## src/rtl/learn_costs_param.sv

```systemverilog
// Q-routing cost learner: finds/appends a neighbour entry in shared word memory and copies the known-sink list into its row.
// Optional LEARN_COSTS_CLUSTER_REFRESH_EN also rewrites the cluster ID of an existing neighbour.
module learn_costs_param #(
    parameter int unsigned WORD_WIDTH = 16,
    parameter int unsigned MAX_NB     = 32,
    parameter int unsigned MAX_SINK   = 8,
    parameter logic [WORD_WIDTH-1:0] KSINK_BASE  = 16'h008,
    parameter logic [WORD_WIDTH-1:0] NBID_BASE   = 16'h048,
    parameter logic [WORD_WIDTH-1:0] CLUS_BASE   = 16'h0C8,
    parameter logic [WORD_WIDTH-1:0] BATT_BASE   = 16'h148,
    parameter logic [WORD_WIDTH-1:0] QVAL_BASE   = 16'h1C8,
    parameter logic [WORD_WIDTH-1:0] SINKID_BASE = 16'h248,
    parameter logic [WORD_WIDTH-1:0] KSCNT_ADDR  = 16'h688,
    parameter logic [WORD_WIDTH-1:0] NBCNT_ADDR  = 16'h68A,
    parameter logic [WORD_WIDTH-1:0] SCNT_BASE   = 16'h68E
) (
    input  logic                  clock,
    input  logic                  rst,
    input  logic                  start,
    input  logic [WORD_WIDTH-1:0] fsourceID,
    input  logic [WORD_WIDTH-1:0] fbatteryStat,
    input  logic [WORD_WIDTH-1:0] fValue,
    input  logic [WORD_WIDTH-1:0] fclusterID,
    input  logic [WORD_WIDTH-1:0] data_in,
    output logic [WORD_WIDTH-1:0] address,
    output logic                  wr_en,
    output logic [WORD_WIDTH-1:0] data_out,
    output logic                  busy,
    output logic                  done,
    output logic                  reinit,
    output logic                  new_entry,
    output logic                  table_full
);
    localparam int unsigned WW  = WORD_WIDTH;
    localparam int unsigned NW  = $clog2(MAX_NB + 1);
    localparam int unsigned KW  = $clog2(MAX_SINK + 1);
    localparam int unsigned ROW = 2 * MAX_SINK;

    typedef enum logic [4:0] {
        IDLE, NCNT_A, NCNT_C, KCNT_A, KCNT_C, SRCH_A, SRCH_C,
        UPD_BATT, UPD_CLUS, UPD_QA, UPD_QC,
        APP_CHK, APP_ID, APP_BATT, APP_Q, APP_CLUS,
        COPY_A, COPY_C, SCNT_W, NCNT_W, FINISH
    } state_t;

    state_t          state_q, state_d;
    logic [NW-1:0]   n_q, n_d, nc_q, nc_d;
    logic [KW-1:0]   k_q, k_d, kc_q, kc_d;
    logic [WW-1:0]   src_q, src_d, batt_q, batt_d, val_q, val_d, clus_q, clus_d;
    logic [WW-1:0]   address_q, address_d, data_out_q, data_out_d;
    logic            wr_en_q, wr_en_d, busy_q, busy_d, done_q, done_d;
    logic            reinit_q, reinit_d, new_entry_q, new_entry_d, table_full_q, table_full_d;

    function automatic logic [WW-1:0] word_addr(input logic [WW-1:0] base, input logic [WW-1:0] idx);
        return base + (idx << 1);
    endfunction

    function automatic logic [WW-1:0] slot_addr(input logic [NW-1:0] n, input logic [KW-1:0] k);
        return SINKID_BASE + WW'(n) * WW'(ROW) + (WW'(k) << 1);
    endfunction

    // Each read: *_A registers the address, *_C consumes data_in one cycle later.
    always_comb begin
        state_d      = state_q;
        n_d          = n_q;
        k_d          = k_q;
        nc_d         = nc_q;
        kc_d         = kc_q;
        src_d        = src_q;
        batt_d       = batt_q;
        val_d        = val_q;
        clus_d       = clus_q;
        address_d    = address_q;
        data_out_d   = data_out_q;
        wr_en_d      = 1'b0;
        busy_d       = busy_q;
        done_d       = 1'b0;
        reinit_d     = reinit_q;
        new_entry_d  = new_entry_q;
        table_full_d = table_full_q;
        case (state_q)
            IDLE: begin
                // A start coinciding with the done pulse is dropped.
                if (start && !done_q) begin
                    src_d        = fsourceID;
                    batt_d       = fbatteryStat;
                    val_d        = fValue;
                    clus_d       = fclusterID;
                    n_d          = '0;
                    k_d          = '0;
                    reinit_d     = 1'b0;
                    new_entry_d  = 1'b0;
                    table_full_d = 1'b0;
                    busy_d       = 1'b1;
                    state_d      = NCNT_A;
                end
            end
            NCNT_A: begin
                address_d = NBCNT_ADDR;
                state_d   = NCNT_C;
            end
            NCNT_C: begin
                nc_d    = (data_in > WW'(MAX_NB)) ? NW'(MAX_NB) : NW'(data_in);
                state_d = KCNT_A;
            end
            KCNT_A: begin
                address_d = KSCNT_ADDR;
                state_d   = KCNT_C;
            end
            KCNT_C: begin
                kc_d    = (data_in > WW'(MAX_SINK)) ? KW'(MAX_SINK) : KW'(data_in);
                state_d = SRCH_A;
            end
            SRCH_A: begin
                if (n_q == nc_q) begin
                    state_d = APP_CHK;
                end else begin
                    address_d = word_addr(NBID_BASE, WW'(n_q));
                    state_d   = SRCH_C;
                end
            end
            SRCH_C: begin
                if (data_in == src_q) begin
                    state_d = UPD_BATT;
                end else begin
                    n_d     = n_q + NW'(1);
                    state_d = SRCH_A;
                end
            end
            UPD_BATT: begin
                address_d  = word_addr(BATT_BASE, WW'(n_q));
                data_out_d = batt_q;
                wr_en_d    = 1'b1;
`ifdef LEARN_COSTS_CLUSTER_REFRESH_EN
                state_d    = UPD_CLUS;
`else
                state_d    = UPD_QA;
`endif
            end
            UPD_CLUS: begin
                address_d  = word_addr(CLUS_BASE, WW'(n_q));
                data_out_d = clus_q;
                wr_en_d    = 1'b1;
                state_d    = UPD_QA;
            end
            UPD_QA: begin
                address_d = word_addr(QVAL_BASE, WW'(n_q));
                state_d   = UPD_QC;
            end
            UPD_QC: begin
                reinit_d   = (data_in < val_q);
                data_out_d = val_q;
                wr_en_d    = 1'b1;
                state_d    = COPY_A;
            end
            APP_CHK: begin
                if (nc_q == NW'(MAX_NB)) begin
                    table_full_d = 1'b1;
                    state_d      = FINISH;
                end else begin
                    n_d         = nc_q;
                    new_entry_d = 1'b1;
                    state_d     = APP_ID;
                end
            end
            APP_ID: begin
                address_d  = word_addr(NBID_BASE, WW'(n_q));
                data_out_d = src_q;
                wr_en_d    = 1'b1;
                state_d    = APP_BATT;
            end
            APP_BATT: begin
                address_d  = word_addr(BATT_BASE, WW'(n_q));
                data_out_d = batt_q;
                wr_en_d    = 1'b1;
                state_d    = APP_Q;
            end
            APP_Q: begin
                address_d  = word_addr(QVAL_BASE, WW'(n_q));
                data_out_d = val_q;
                wr_en_d    = 1'b1;
                state_d    = APP_CLUS;
            end
            APP_CLUS: begin
                address_d  = word_addr(CLUS_BASE, WW'(n_q));
                data_out_d = clus_q;
                wr_en_d    = 1'b1;
                state_d    = COPY_A;
            end
            COPY_A: begin
                if (k_q == kc_q) begin
                    state_d = SCNT_W;
                end else begin
                    address_d = word_addr(KSINK_BASE, WW'(k_q));
                    state_d   = COPY_C;
                end
            end
            COPY_C: begin
                address_d  = slot_addr(n_q, k_q);
                data_out_d = data_in;
                wr_en_d    = 1'b1;
                k_d        = k_q + KW'(1);
                state_d    = COPY_A;
            end
            SCNT_W: begin
                address_d  = word_addr(SCNT_BASE, WW'(n_q));
                data_out_d = WW'(kc_q);
                wr_en_d    = 1'b1;
                state_d    = new_entry_q ? NCNT_W : FINISH;
            end
            NCNT_W: begin
                address_d  = NBCNT_ADDR;
                data_out_d = WW'(nc_q) + WW'(1);
                wr_en_d    = 1'b1;
                state_d    = FINISH;
            end
            FINISH: begin
                done_d  = 1'b1;
                busy_d  = 1'b0;
                state_d = IDLE;
            end
            default: state_d = IDLE;
        endcase
    end

    always_ff @(posedge clock) begin
        if (rst) begin
            state_q      <= IDLE;
            n_q          <= '0;
            k_q          <= '0;
            nc_q         <= '0;
            kc_q         <= '0;
            src_q        <= '0;
            batt_q       <= '0;
            val_q        <= '0;
            clus_q       <= '0;
            address_q    <= '0;
            data_out_q   <= '0;
            wr_en_q      <= 1'b0;
            busy_q       <= 1'b0;
            done_q       <= 1'b0;
            reinit_q     <= 1'b0;
            new_entry_q  <= 1'b0;
            table_full_q <= 1'b0;
        end else begin
            state_q      <= state_d;
            n_q          <= n_d;
            k_q          <= k_d;
            nc_q         <= nc_d;
            kc_q         <= kc_d;
            src_q        <= src_d;
            batt_q       <= batt_d;
            val_q        <= val_d;
            clus_q       <= clus_d;
            address_q    <= address_d;
            data_out_q   <= data_out_d;
            wr_en_q      <= wr_en_d;
            busy_q       <= busy_d;
            done_q       <= done_d;
            reinit_q     <= reinit_d;
            new_entry_q  <= new_entry_d;
            table_full_q <= table_full_d;
        end
    end

    assign address    = address_q;
    assign wr_en      = wr_en_q;
    assign data_out   = data_out_q;
    assign busy       = busy_q;
    assign done       = done_q;
    assign reinit     = reinit_q;
    assign new_entry  = new_entry_q;
    assign table_full = table_full_q;

endmodule

```

## config.mk

```make
export PLATFORM = asap7
export DESIGN_NAME = learn_costs_param
export DESIGN_NICKNAME = d
export VERILOG_FILES = /design/src/rtl/learn_costs_param.sv
export SDC_FILE = /design/constraint.sdc
export NUM_CORES = 1
export LEC_CHECK = 0
export BUFFER_PORTS_ARGS = -buffer_cell BUFx2_ASAP7_75t_R
export CAP_MARGIN = 20
export CORE_MARGIN = 1.5
export CORE_UTILIZATION = 48
export CORNER = BC
export CTS_CLUSTER_DIAMETER = 5
export DETAILED_ROUTE_END_ITERATION = 6
export PLACE_DENSITY = 0.7
export SYNTH_ARGS = -nofsm -noshare
export SYNTH_HDL_FRONTEND = slang
export SYNTH_SLANG_ARGS = --single-unit
```

## constraint.sdc

```tcl
# times in ps, capacitances in fF
create_clock -name clock -period 265 [get_ports clock]
set_clock_uncertainty 20 [all_clocks]
set_input_delay 53 -clock clock [delete_from_list [all_inputs] [get_ports clock]]
set_output_delay 53 -clock clock [all_outputs]
set_load 2 [all_outputs]
```

After elaboration in Yosys (flattened, before gate mapping)
Index checks and enable logic that the tools add are counted.

Register bits: 127. Latch bits: 0. Bits in writable memories: 0. Memory bits (read-only): 0. Bits of input ports: 83. Word-level logic and storage cells: 116. Memories kept: 0.

Add/subtract/negate cells: 11. $mul: 0. Divide/modulo/power cells: 0. Magnitude comparators: 3. Eq/ne operators: 30. Shift-type cells: 0. Multiplexer cells: 29. Bitwise operators: 0. Reduce and logical (&&, ||, !) cells: 26.

Operator list (number): case mux 16 bit (10 select lines) (1); case mux 16 bit (7 select lines) (1); case mux 5 bit (17 select lines) (1); == test 5 x 4 -> 1 bit, second input constant (8); two-way mux 16 bit (2); == test 5 bit, second input constant (5); two-way mux 6 bit (4); adder 9 x 7 -> 10 bit, first input constant (2); == test 5 x 3 -> 1 bit, second input constant (4); case mux 6 bit (3 select lines) (1); == test 16 bit (1); > comparator 16 x 4 -> 1 bit, second input constant (1); > comparator 16 x 6 -> 1 bit, second input constant (1); less-than comparator 16 bit (1); adder 11 x 5 -> 12 bit (1); adder 11 x 7 -> 12 bit, first input constant (1); two-way mux 4 bit (3); != test 2 bit, second input constant (6); OR reduction 2 bit (6); adder 10 x 10 -> 11 bit, first input constant (1); == test 5 x 2 -> 1 bit, second input constant (2); two-way mux 5 bit (2); nonzero test 10 bit (1); OR reduction 10 bit (1); 25 further kinds (42).

Depth between registers and ports, before layout
Gate-level depths: netlist of the first run.

Depth in word-level cells: 4. Depth in mapped cells: 9.

Least setup slack after synthesis of the first run
No wires, ideal clock.

Kind: register -> register. Start: register n_q[0]. End: register address_q[7], in the netlist address[7]. Arrival: 218.0 ps. Data required time: 234.9 ps. Path slack: 16.9 ps. Cell stages (with the launch flop): 9. Path buffers: 1. Path through: DFFHQNx1 BUFx2 INVx1 FAx1 OA21x2 XOR2x2 AO221x1 OR5x1 OA211x2.

Word-level cells in the longest chain between the ends: 3.

Ends and longest elaborated chain: start: declaration (RTL line 47) `logic [NW-1:0] n_q, n_d, nc_q, nc_d;`; start signal: assignment (RTL line 247) `n_q <= n_d;`; adder 10 x 10 -> 11 bit (tied with other cells) (RTL line 59) `return SINKID_BASE + WW'(n) * WW'(ROW) + (WW'(k) << 1);`; adder 11 x 5 -> 12 bit (tied with other cells) (RTL line 59); case mux 16 bit (10 select lines) / AND reduction 3 bit (equally long branches); end signal: assignment (RTL line 255) `address_q <= address_d;`; end: declaration (RTL line 50) `logic [WW-1:0] address_q, address_d, data_out_q, data_out_d;`.

Several ways; a longest one is shown, not always the timed one. The select of a mux whose other input is x is not followed. A chain may end at the register's enable or synchronous reset.

Worst setup path in the final report of the first run
Start: register state_q[3]. End: register data_out_q[6], in the netlist data_out[6].

Word-level cells in the longest chain between the ends: 3.

Ends and longest elaborated chain: start: declaration (RTL line 46) `state_t state_q, state_d;`; start signal: assignment (RTL line 246) `state_q <= state_d;`; == test 5 x 4 -> 1 bit / == test 5 x 3 -> 1 bit (equally long branches) (RTL line 81) `case (state_q)`; OR reduction 2 bit (no line); case mux 16 bit (7 select lines) / nonzero test 7 bit (equally long branches); end signal: assignment (RTL line 256) `data_out_q <= data_out_d;`; end: declaration (RTL line 50).

Several ways; a longest one is shown, not always the timed one.

==> impl_metrics.py, run 1 <==
metrics = {
    "sta": {
        "fmax_mhz": 3900,
        "fin_crit_sh": 0.9677,
        "finalSetupViolCount": 0,
        "post-route-min-period_ps": 256.4,
        "hold_violations": 0,
        "fin_tns_setup_ps": 0,
        "worst_slew_pin_slew_ps": 74.60,
        "rsz0062_at_grt": "no",
        "whs_ps": 1.687,
        "slew_viol_final": 0,
        "slew_headroom": 0.7669,
    },
    "layout": {
        "layout-drive-gt1-share": 0.5121,
        "final_cell_mix": "BUFx2, DFFHQNx1, OA211x2",
        "mostFrequentLayoutCell": "BUFx2",
        "layout.nets": 1142,
        "n_antenna_cell": 0,
        "area_delta_synth_final_pct": 24.59,
    },
    "routing": {
        "avgRoutedWirePerCell_um": 2.346,
        "dr_total_vias": 9028,
        "wirelength_mm": 2.764,
        "remaining_drc_errors": 0,
        "viasPerCell": 7.664,
        "drt-initial-drc-count": 255,
        "drtPass1Iterations": 4,
        "antenna_left": 0,
    },
    "yosys": {
        "synthXorXnorAreaFrac": 0.05867,
        "synth_cells": 827,
        "syn_area_per_cell_sq_um": 0.1292,
        "ys_ff_latch": 121,
        "yosysSeqAreaShare": 0.3302,
        "synth_fa_ha_area_frac": 0.005594,
        "async_flop_share": 0,
        "synth-compound-area-share": 0.2961,
        "yosys_warnings": 1,
        "synth_simple_gate_area_frac": 0.2247,
        "synth_cell_types": 46,
        "synth_comb_area_leader": "compound AO/OA/AOI/OAI gates",
        "synth-main-ff-cell": "DFFHQNx1",
        "syn_area_sq_um": 106.9,
    },
    "hold_path": {
        "hp-class": "input pin to flop",
    },
    "global_routing": {
        "grt_util_m4": 0.03750,
        "gr-usage-m2": 0.2283,
        "grt_pass1_wl_mm": 4.185,
        "busiest_layer": "M2",
        "overflow": 0,
        "first_global_vias": 7994,
        "grt_max_degree": 44,
        "m3_usage": 0.1990,
        "grtUsageTotal": 0.1006,
    },
    "critical_path": {
        "critPathMostFrequentCell": "OA211x2",
        "slowest_delay_ps": 48,
        "path_cells": "BUFx6f, XNOR2x1, OR4x1, OA22x2, OA211x2, OA211x2, AOI211x1",
        "crit_type": "flop to flop",
        "critical-path-slowest-cell": "OR4x1",
        "critPathArrivalTime_ps": 284,
        "cp.required_ps": 293,
        "endpoint_kind": "flop",
        "crit_path_start_kind": "flop",
        "cp_max_fo": 15,
    },
    "placement": {
        "dpl.hpwl_mm": 2.044,
        "numPortBuffers": 114,
        "place_congestion": 0.6233,
    },
    "floorplanning": {
        "fp.dieArea_sq_um": 321.1,
        "ioPinCount": 121,
        "num_rows": 54,
        "initial_utilization": 0.4917,
        "core_area_sq_um": 217.3,
        "die_w_um": 17.92,
        "die_h_um": 17.92,
    },
    "clocking": {
        "cts_sinks": 121,
        "h-tree-depth": 4,
        "cts-root-buf": "BUFx4",
        "cts_tree": "done",
        "cts_buffers": 17,
        "cts_resized": 0,
        "insertion_delay_ps": 63,
        "clkTransAtPathRegs_ps": 13,
        "clock_path_buffers": 2,
    },
    "run_status": {
        "status": "finished, final reports clean",
    },
    "power": {
        "power.density_nw_per_um2": 16530,
        "leakage_nw": 89.35,
        "ir_drop_uv": 6058,
    },
    "run": {
        "cap_violations": 0,
    },
}
-- worst max-delay path: cells and delay by family, from the launching register on --
family | cells | cell delay [ps]
compound gates | 4 | 91
xor+xnor | 1 | 18
flops | 1 | 38
buf+inv | 1 | 20
simple gates | 1 | 48
-- registers in the layout, summed over array words and instances, names as in the netlist --
name,count
address,10
batt_q,16
busy,1
clus_q,16
data_out,16
done,1
k_q,4
kc_q,4
n_q,6
nc_q,6
new_entry,1
reinit,1
src_q,16
state_q,5
table_full,1
val_q,16
wr_en,1
-- worst paths after layout --
path | start | to | slack (ps) | cells after the start
hold / removal | fsourceID[11] | src_q[11]$_SDFFE_PP0P_ | 2 | 3
setup reg to reg | state_q[3]$_SDFFE_PP0P_ | data_out[6]$_SDFFE_PP0P_ | 9 | 7
hold reg to reg | busy$_SDFFE_PP0P_ | busy$_SDFFE_PP0P_ | 22 | 1
setup / recovery | state_q[3]$_SDFFE_PP0P_ | data_out[6]$_SDFFE_PP0P_ | 9 | 7
-- final cells by class --
cell class                      count  area (sq um)
Tap cell                          108         3.149
Clock buffer                       19         4.243
Clock inverter                     12         2.245
Multi-Input combinational cell    555         62.53
Tie cell                            6        0.2624
Timing Repair Buffer              277         21.87
Inverter                           80         3.543
Fill cell                        1119         84.17
Sequential cell                   121         35.28
-- per-stage QoR --
stage	total power, W	util	cell area (sq um)	std cells	setup WS, ps
after floorplan	0.001242	-	107.1	832	16.93
after global placement	0.001338	0.5466	118.8	1039	15.40
after detailed placement	0.001340	0.5466	118.8	1039	14.66
after CTS	0.002191	0.6033	131.1	1150	13.19
after global routing	0.002252	0.6127	133.1	1178	6.534
final	0.002201	0.6127	133.1	1178	8.568
-- synth_stat cells (4+ instances only) --
cell type	n	area share
AOI211x1	15	0.025
OR5x1	4	0.0044
AO221x1	9	0.012
OA21x2	19	0.018
BUFx3	11	0.0090
AO22x1	7	0.0086
OA22x2	11	0.015
INVx1	78	0.032
OAI22x1	15	0.020
AOI21x1	11	0.012
AO32x1	20	0.022
AO21x1	20	0.016
OA211x2	104	0.11
XNOR2x2	17	0.026
AND4x1	10	0.0096
AND2x2	32	0.026
XOR2x2	21	0.032
OR4x1	26	0.025
DFFHQNx1	121	0.33
NAND2x1	91	0.074
OAI21x1	5	0.0055
OR3x1	21	0.017
BUFx2	56	0.038
AND5x1	4	0.0044
OR2x2	10	0.0082
AND3x1	17	0.014
NOR2x1	33	0.027
OA222x2	8	0.013
-- cells by family after synthesis --
| family | count (synthesis) |
|---|---|
| AO/OA/AOI/OAI | 253 |
| other | 1 |
| buffers and inverters | 150 |
| adder cells (fa/ha/maj) | 4 |
| AND/OR/NAND/NOR | 259 |
| flip-flops | 121 |
| XOR/XNOR | 39 |
-- metal layers --
| layer | vias to the layer above | wire length (um) |
|---|---|---|
| M4 | 99 | 329 |
| M3 | 661 | 1338 |
| M1 | 3444 | - |
| M7 | - | 1 |
| M5 | 2 | 88 |
| M2 | 4820 | 1006 |
| M6 | 2 | 0 |
-- timing repair --
item                                    4_1_cts  5_1_grt
endpoints found under the hold margin        64       28
endpoints found under the setup margin        0        0
hold buffers                                 80       28
setup buffers                                 0        0
-- report_power, final --
group / internal, W / leakage, nW / switching, W
sequential: 0.000789 / 19.7 / 0.0000664
combinational: 0.000267 / 64.6 / 0.000236
clock: 0.000491 / 5.08 / 0.000351
Power figures use the tool's default switching activity.
==> run 2: changes to the inputs <==
--- a/config.mk
+++ b/config.mk
@@ -5,6 +5,7 @@
 export SDC_FILE = /design/constraint.sdc
 export NUM_CORES = 1
 export LEC_CHECK = 0
+export ABC_AREA = 1
 export BUFFER_PORTS_ARGS = -buffer_cell BUFx2_ASAP7_75t_R
 export CAP_MARGIN = 20
 export CORE_MARGIN = 1.5
@@ -13,6 +14,7 @@
 export CTS_CLUSTER_DIAMETER = 5
 export DETAILED_ROUTE_END_ITERATION = 6
 export PLACE_DENSITY = 0.7
+export SKIP_CTS_REPAIR_TIMING = 1
 export SYNTH_ARGS = -nofsm -noshare
 export SYNTH_HDL_FRONTEND = slang
 export SYNTH_SLANG_ARGS = --single-unit
==> run 2 against run 1 <==
Effect of this change:
- largest power group is now combinational cells
- largest cell class unchanged
- critical path type unchanged
- non-clock buffer count fell by 31
- sequential share of layout area fell by 1.5 points
- combinational power rose by 150%
- synthesized cell count rose by 15%
- critical endpoint is now address[5]$_SDFFE_PP0P_
==> impl_metrics.py, run 2 <==
metrics = {
    "run_status": {
        "status": "finished, final reports clean",
    },
    "power": {
        "ir_drop_uv": 10020,
        "power.density_nw_per_um2": 22360,
        "leakage_nw": 94.13,
        "p_total_w": 0.003157,
    },
    "run": {
        "cap_violations": 0,
    },
    "critical_path": {
        "critPathArrivalTime_ps": 285,
        "endpoint_kind": "flop",
        "crit_type": "flop to flop",
        "cp.required_ps": 294,
        "crit_path_start_kind": "flop",
        "cp_max_fo": 9,
    },
    "yosys": {
        "synth_top_area_cell": "DFFHQNx1",
        "ys_ff_latch": 121,
        "yosysSeqAreaShare": 0.3023,
        "async_flop_share": 0,
        "synth.most_common_cell": "INVx1",
        "ys_top_cells_by_count": "INVx1, DFFHQNx1, NAND2x1",
        "syn_area_sq_um": 116.7,
        "synth_cells": 950,
        "synth_cell_types": 43,
        "yosysTopAreaCellShare": 0.3023,
        "yosys_warnings": 1,
        "syn_area_per_cell_sq_um": 0.1228,
        "synth-main-ff-cell": "DFFHQNx1",
        "ys_top_cells_by_area": "DFFHQNx1, NAND2x1, OA21x2, AOI21x1, INVx1",
    },
    "clocking": {
        "cts_buffers": 17,
        "h-tree-depth": 4,
        "insertion_delay_ps": 63,
        "clock_path_buffers": 2,
        "cts_tree": "done",
        "clkTransAtPathRegs_ps": 12,
        "cts_sinks": 121,
        "cts-root-buf": "BUFx4",
    },
    "placement": {
        "place_area_sq_um": 128.9,
        "numPortBuffers": 114,
        "place_congestion": 0.5974,
        "dpl.hpwl_mm": 2.271,
    },
    "global_routing": {
        "first_global_vias": 8021,
        "grtUsageTotal": 0.09934,
        "overflow": 0,
        "grt_max_degree": 41,
        "grt_pass1_wl_mm": 4.302,
    },
    "sta": {
        "worst_slew_pin_slew_ps": 123.9,
        "fin_crit_sh": 0.9665,
        "slew_headroom": 0.6128,
        "post-route-min-period_ps": 256.1,
        "finalSetupViolCount": 0,
        "whs_ps": 2.053,
        "fmax_mhz": 3904,
        "slew_viol_final": 0,
        "hold_violations": 0,
        "fin_tns_setup_ps": 0,
        "rsz0062_at_grt": "no",
    },
    "routing": {
        "antenna_left": 0,
        "drt-initial-drc-count": 183,
        "remaining_drc_errors": 0,
        "m3WireLength_mm": 1.393,
        "drtPass1Iterations": 4,
        "drt-m2-wl_mm": 1.089,
        "dr_total_vias": 9040,
        "viasPerCell": 6.975,
        "route.m4.wl_um": 277,
        "wirelength_mm": 2.880,
        "avgRoutedWirePerCell_um": 2.222,
    },
    "layout": {
        "area_delta_synth_final_pct": 21.00,
        "final_util": 0.5900,
        "layout-drive-gt1-share": 0.4196,
        "layout.nets": 1253,
        "final_cell_mix": "BUFx2, INVx1, DFFHQNx1",
        "n_antenna_cell": 0,
        "fin_area_sq_um": 141.2,
        "mostFrequentLayoutCell": "BUFx2",
    },
    "hold_path": {
        "hp-class": "input pin to flop",
    },
    "floorplanning": {
        "die_h_um": 18.59,
        "fp.dieArea_sq_um": 345.7,
        "num_rows": 57,
        "core_area_sq_um": 239.3,
        "die_w_um": 18.59,
        "initial_utilization": 0.4876,
        "ioPinCount": 121,
    },
}
[run 2: worst paths after layout]
path                                               from                      end  slack [ps]  cells past startpoint
worst max-delay path            state_q[3]$_SDFFE_PP0P_  address[5]$_SDFFE_PP0P_           9                     11
worst min-delay path                       fsourceID[0]    src_q[0]$_SDFFE_PP0P_           2                      3
worst max register to register  state_q[3]$_SDFFE_PP0P_  address[5]$_SDFFE_PP0P_           9                     11
worst min register to register  address[9]$_SDFFE_PP0P_  address[9]$_SDFFE_PP0P_          24                      3
[run 2: power breakdown]
part | leakage, nW | internal [W] | switching, W
logic | 69.1 | 0.000536 | 0.000703
registers | 19.8 | 0.000959 | 0.000108
clock network | 5.17 | 0.000517 | 0.000332
[run 2: critical path, stage by stage, from the launching register on]
cell and delay, ps:
DFFHQNx2 57, NOR2x2 12, BUFx3 18, NAND3x1 11, NAND2x1 18, INVx1 16
NAND2x1 20, NOR2x1 14, OAI21x1 10, BUFx3 23, NAND2x1 10, AOI21x1 9
[run 2: per-layer routing]
layer,vias up,global-route usage,share of wire
M1,3582,-,-
M2,4821,0.2300,0.38
M3,535,0.1930,0.48
M4,102,0.02981,0.096
M5,0,0.03279,0.041
M6,0,0,0
M7,-,0,0
[run 2: metrics by stage]
stage                     std cells  setup WS, ps
after floorplan                 955         1.387
after global placement         1179         4.213
after detailed placement       1179         4.312
after CTS                      1211         2.407
after global routing           1296        0.4819
final                          1296         8.879
[run 2: cell type report]
class	instances	area (sq um)
fill	1271	98.14
multi-input combinational	633	71.02
sequential	121	35.33
timing repair buffer	246	18.98
inverter	144	6.517
clock buffer	22	4.622
tap	114	3.324
clock inverter	10	1.152
tie	6	0.2624
[run 2: cell families (layout without fill, tap and decap cells)]
group           Yosys count  count (layout)  share of synthesized area
compound gates          300             300                     0.2926
simple gates            288             288                     0.2521
buf+inv                 195             422                    0.09083
flops                   121             121                     0.3023
xor+xnor                 42              42                    0.05772
fa+ha+maj                 3               3                   0.003998
other cells               1               6                  0.0003748
==> run 3: changes to the inputs <==
--- a/config.mk
+++ b/config.mk
@@ -6,14 +6,17 @@
 export NUM_CORES = 1
 export LEC_CHECK = 0
 export ABC_AREA = 1
+export ABC_CLOCK_PERIOD_IN_PS = 265
 export BUFFER_PORTS_ARGS = -buffer_cell BUFx2_ASAP7_75t_R
 export CAP_MARGIN = 20
+export CELL_PAD_IN_SITES_DETAIL_PLACEMENT = 1
+export CELL_PAD_IN_SITES_GLOBAL_PLACEMENT = 1
 export CORE_MARGIN = 1.5
-export CORE_UTILIZATION = 48
+export CORE_UTILIZATION = 46
 export CORNER = BC
 export CTS_CLUSTER_DIAMETER = 5
 export DETAILED_ROUTE_END_ITERATION = 6
-export PLACE_DENSITY = 0.7
+export PLACE_DENSITY = 0.82
 export SKIP_CTS_REPAIR_TIMING = 1
 export SYNTH_ARGS = -nofsm -noshare
 export SYNTH_HDL_FRONTEND = slang
==> run 3 against run 2 <==
Effect of this change:
- worst hold slack gained 1.4 ps
- register-to-register slack lost 2 ps
- final cell count grew 0.69%
- non-clock buffer count grew 7
- utilization shrank 1.9 points
- maximum frequency shrank 0.87%
- first-iteration DRC count shrank 11%
- die area grew 3.6%
- sequential power is essentially flat
- routed wire length grew 12%
==> impl_metrics.py, run 3 (same netlist as run 2, synthesis figures left out) <==
metrics = {
    "placement": {
        "place_congestion": 0.5818,
        "numPortBuffers": 114,
        "place_ws_ps": -6.607,
        "dpl.hpwl_mm": 2.396,
    },
    "global_routing": {
        "overflow": 0,
        "first_global_vias": 8219,
        "grt_pass1_wl_mm": 4.544,
        "grtUsageTotal": 0.09950,
        "grt_max_degree": 38,
    },
    "clocking": {
        "cts_buffers": 17,
        "clkTransAtPathRegs_ps": 12,
        "clock_path_buffers": 2,
        "insertion_delay_ps": 62,
        "cts-root-buf": "BUFx4",
        "cts_sinks": 121,
        "h-tree-depth": 4,
        "cts_tree": "done",
    },
    "routing": {
        "drt-initial-drc-count": 163,
        "m3WireLength_mm": 1.644,
        "dr_total_vias": 9422,
        "route.m4.wl_um": 312,
        "avgRoutedWirePerCell_um": 2.477,
        "drtPass1Iterations": 4,
        "drt-m2-wl_mm": 1.182,
        "viasPerCell": 7.220,
        "remaining_drc_errors": 0,
        "wirelength_mm": 3.233,
        "antenna_left": 0,
    },
    "layout": {
        "layout-drive-gt1-share": 0.4222,
        "final_util": 0.5707,
        "layout.nets": 1260,
        "fillers": 1862,
        "regArea_sq_um": 35.31,
        "n_antenna_cell": 0,
        "multi_input_area_sq_um": 70.95,
        "area_delta_synth_final_pct": 21.59,
        "mostFrequentLayoutCell": "BUFx2",
        "final_cell_mix": "BUFx2, INVx1, DFFHQNx1",
    },
    "floorplanning": {
        "fp.dieArea_sq_um": 358.2,
        "ioPinCount": 121,
        "die_h_um": 18.93,
        "initial_utilization": 0.4694,
        "core_area_sq_um": 248.6,
        "die_w_um": 18.93,
        "num_rows": 58,
    },
    "critical_path": {
        "cp_max_fo": 12,
        "r2r_end": "data_out[15]$_SDFFE_PP0P_",
        "slowest_delay_ps": 47,
        "crit_path_start_kind": "flop",
        "critPathTopFamily": "simple AND/OR/NAND/NOR gates",
        "crit_type": "flop to flop",
        "cp.required_ps": 292,
        "rrSetupSlack_ps": 7,
        "worstRegToRegCells": 9,
        "worst-path-buf-inv": 3,
        "critPathArrivalTime_ps": 286,
        "endpoint_kind": "flop",
        "critical-path-slowest-cell": "DFFHQNx1",
        "r2r_start": "state_q[4]$_SDFFE_PP0P_",
        "path_cells": "BUFx3, NAND3x2, INVx1, NAND2x1, AND3x4, NAND3x2, INVx3, NAND2x1, AOI21x1",
    },
    "sta": {
        "whs_ps": 3.495,
        "fin_crit_sh": 0.9750,
        "post-route-min-period_ps": 258.4,
        "fin_ws_ps": 6.635,
        "slew_headroom": 0.6771,
        "hold_violations": 0,
        "worst_slew_pin_slew_ps": 103.3,
        "slew_viol_final": 0,
        "fmax_mhz": 3870,
        "finalSetupViolCount": 0,
        "fin_tns_setup_ps": 0,
    },
    "power": {
        "ir_drop_uv": 7534,
        "power.density_nw_per_um2": 22420,
        "leakage_nw": 94.91,
    },
    "hold_path": {
        "min_to": "batt_q[1]$_SDFFE_PP0P_",
        "hp-class": "input pin to flop",
        "min_path_cells": 3,
        "hp-start": "fbatteryStat[1]",
    },
    "run": {
        "cap_violations": 0,
    },
    "run_status": {
        "status": "finished, final reports clean",
    },
}
## run 3: report_power, final
group          leakage [nW]  internal [W]  total [W]  switching [W]
Sequential             19.8      0.000959    0.00106       0.000105
Clock                  5.15      0.000516   0.000852       0.000336
Combinational          70.0      0.000543    0.00126       0.000722
Total                  94.9       0.00202    0.00318        0.00116
## run 3: worst register-to-register path, stage by stage (launching register included)
cell and delay, ps:
DFFHQNx1 47, BUFx3 26, NAND3x2 25, INVx1 14, NAND2x1 22, AND3x4 30
NAND3x2 11, INVx3 21, NAND2x1 20, AOI21x1 9
## run 3: how the worst max path moves through the flow
stage                            start                         to  slack, ps  cells past startpoint
6_report       state_q[4]$_SDFFE_PP0P_  data_out[15]$_SDFFE_PP0P_          7                      9
5_1_grt        state_q[3]$_SDFFE_PP0P_    address[7]$_SDFFE_PP0P_         -2                     12
3_5_place_dp   state_q[3]$_SDFFE_PP0P_    address[1]$_SDFFE_PP0P_         -7                     11
2_1_floorplan  state_q[3]$_SDFFE_PP0P_    address[1]$_SDFFE_PP0P_          1                      7
4_1_cts        state_q[3]$_SDFFE_PP0P_    address[6]$_SDFFE_PP0P_         -8                     11
3_3_place_gp   state_q[3]$_SDFFE_PP0P_    address[1]$_SDFFE_PP0P_         -2                     11
## run 3: area by class of cell
cell class                      count  share of cell area
Tap cell                          116             0.02384
Timing Repair Buffer              253              0.1389
Clock inverter                     10            0.008015
Clock buffer                       22             0.03257
Tie cell                            6            0.001850
Inverter                          144             0.04593
Multi-Input combinational cell    633              0.5000
Sequential cell                   121              0.2489
## run 3: through the flow
| stage | cells | power (W) | area, sq um |
|---|---|---|---|
| global route | 1305 | 0.003263 | 141.9 |
| floorplan | 955 | 0.002098 | 116.9 |
| global placement | 1189 | 0.002286 | 129.7 |
| finish | 1305 | 0.003182 | 141.9 |
| detailed placement | 1189 | 0.002297 | 129.7 |
| CTS | 1221 | 0.003137 | 135.5 |
## run 3: per-layer routing
layer  track usage  part of all wire
M4         0.03031             0.097
M6               0                 0
M5         0.02456             0.029
M7               0                 0
M3          0.2032              0.51
M2          0.2248              0.37
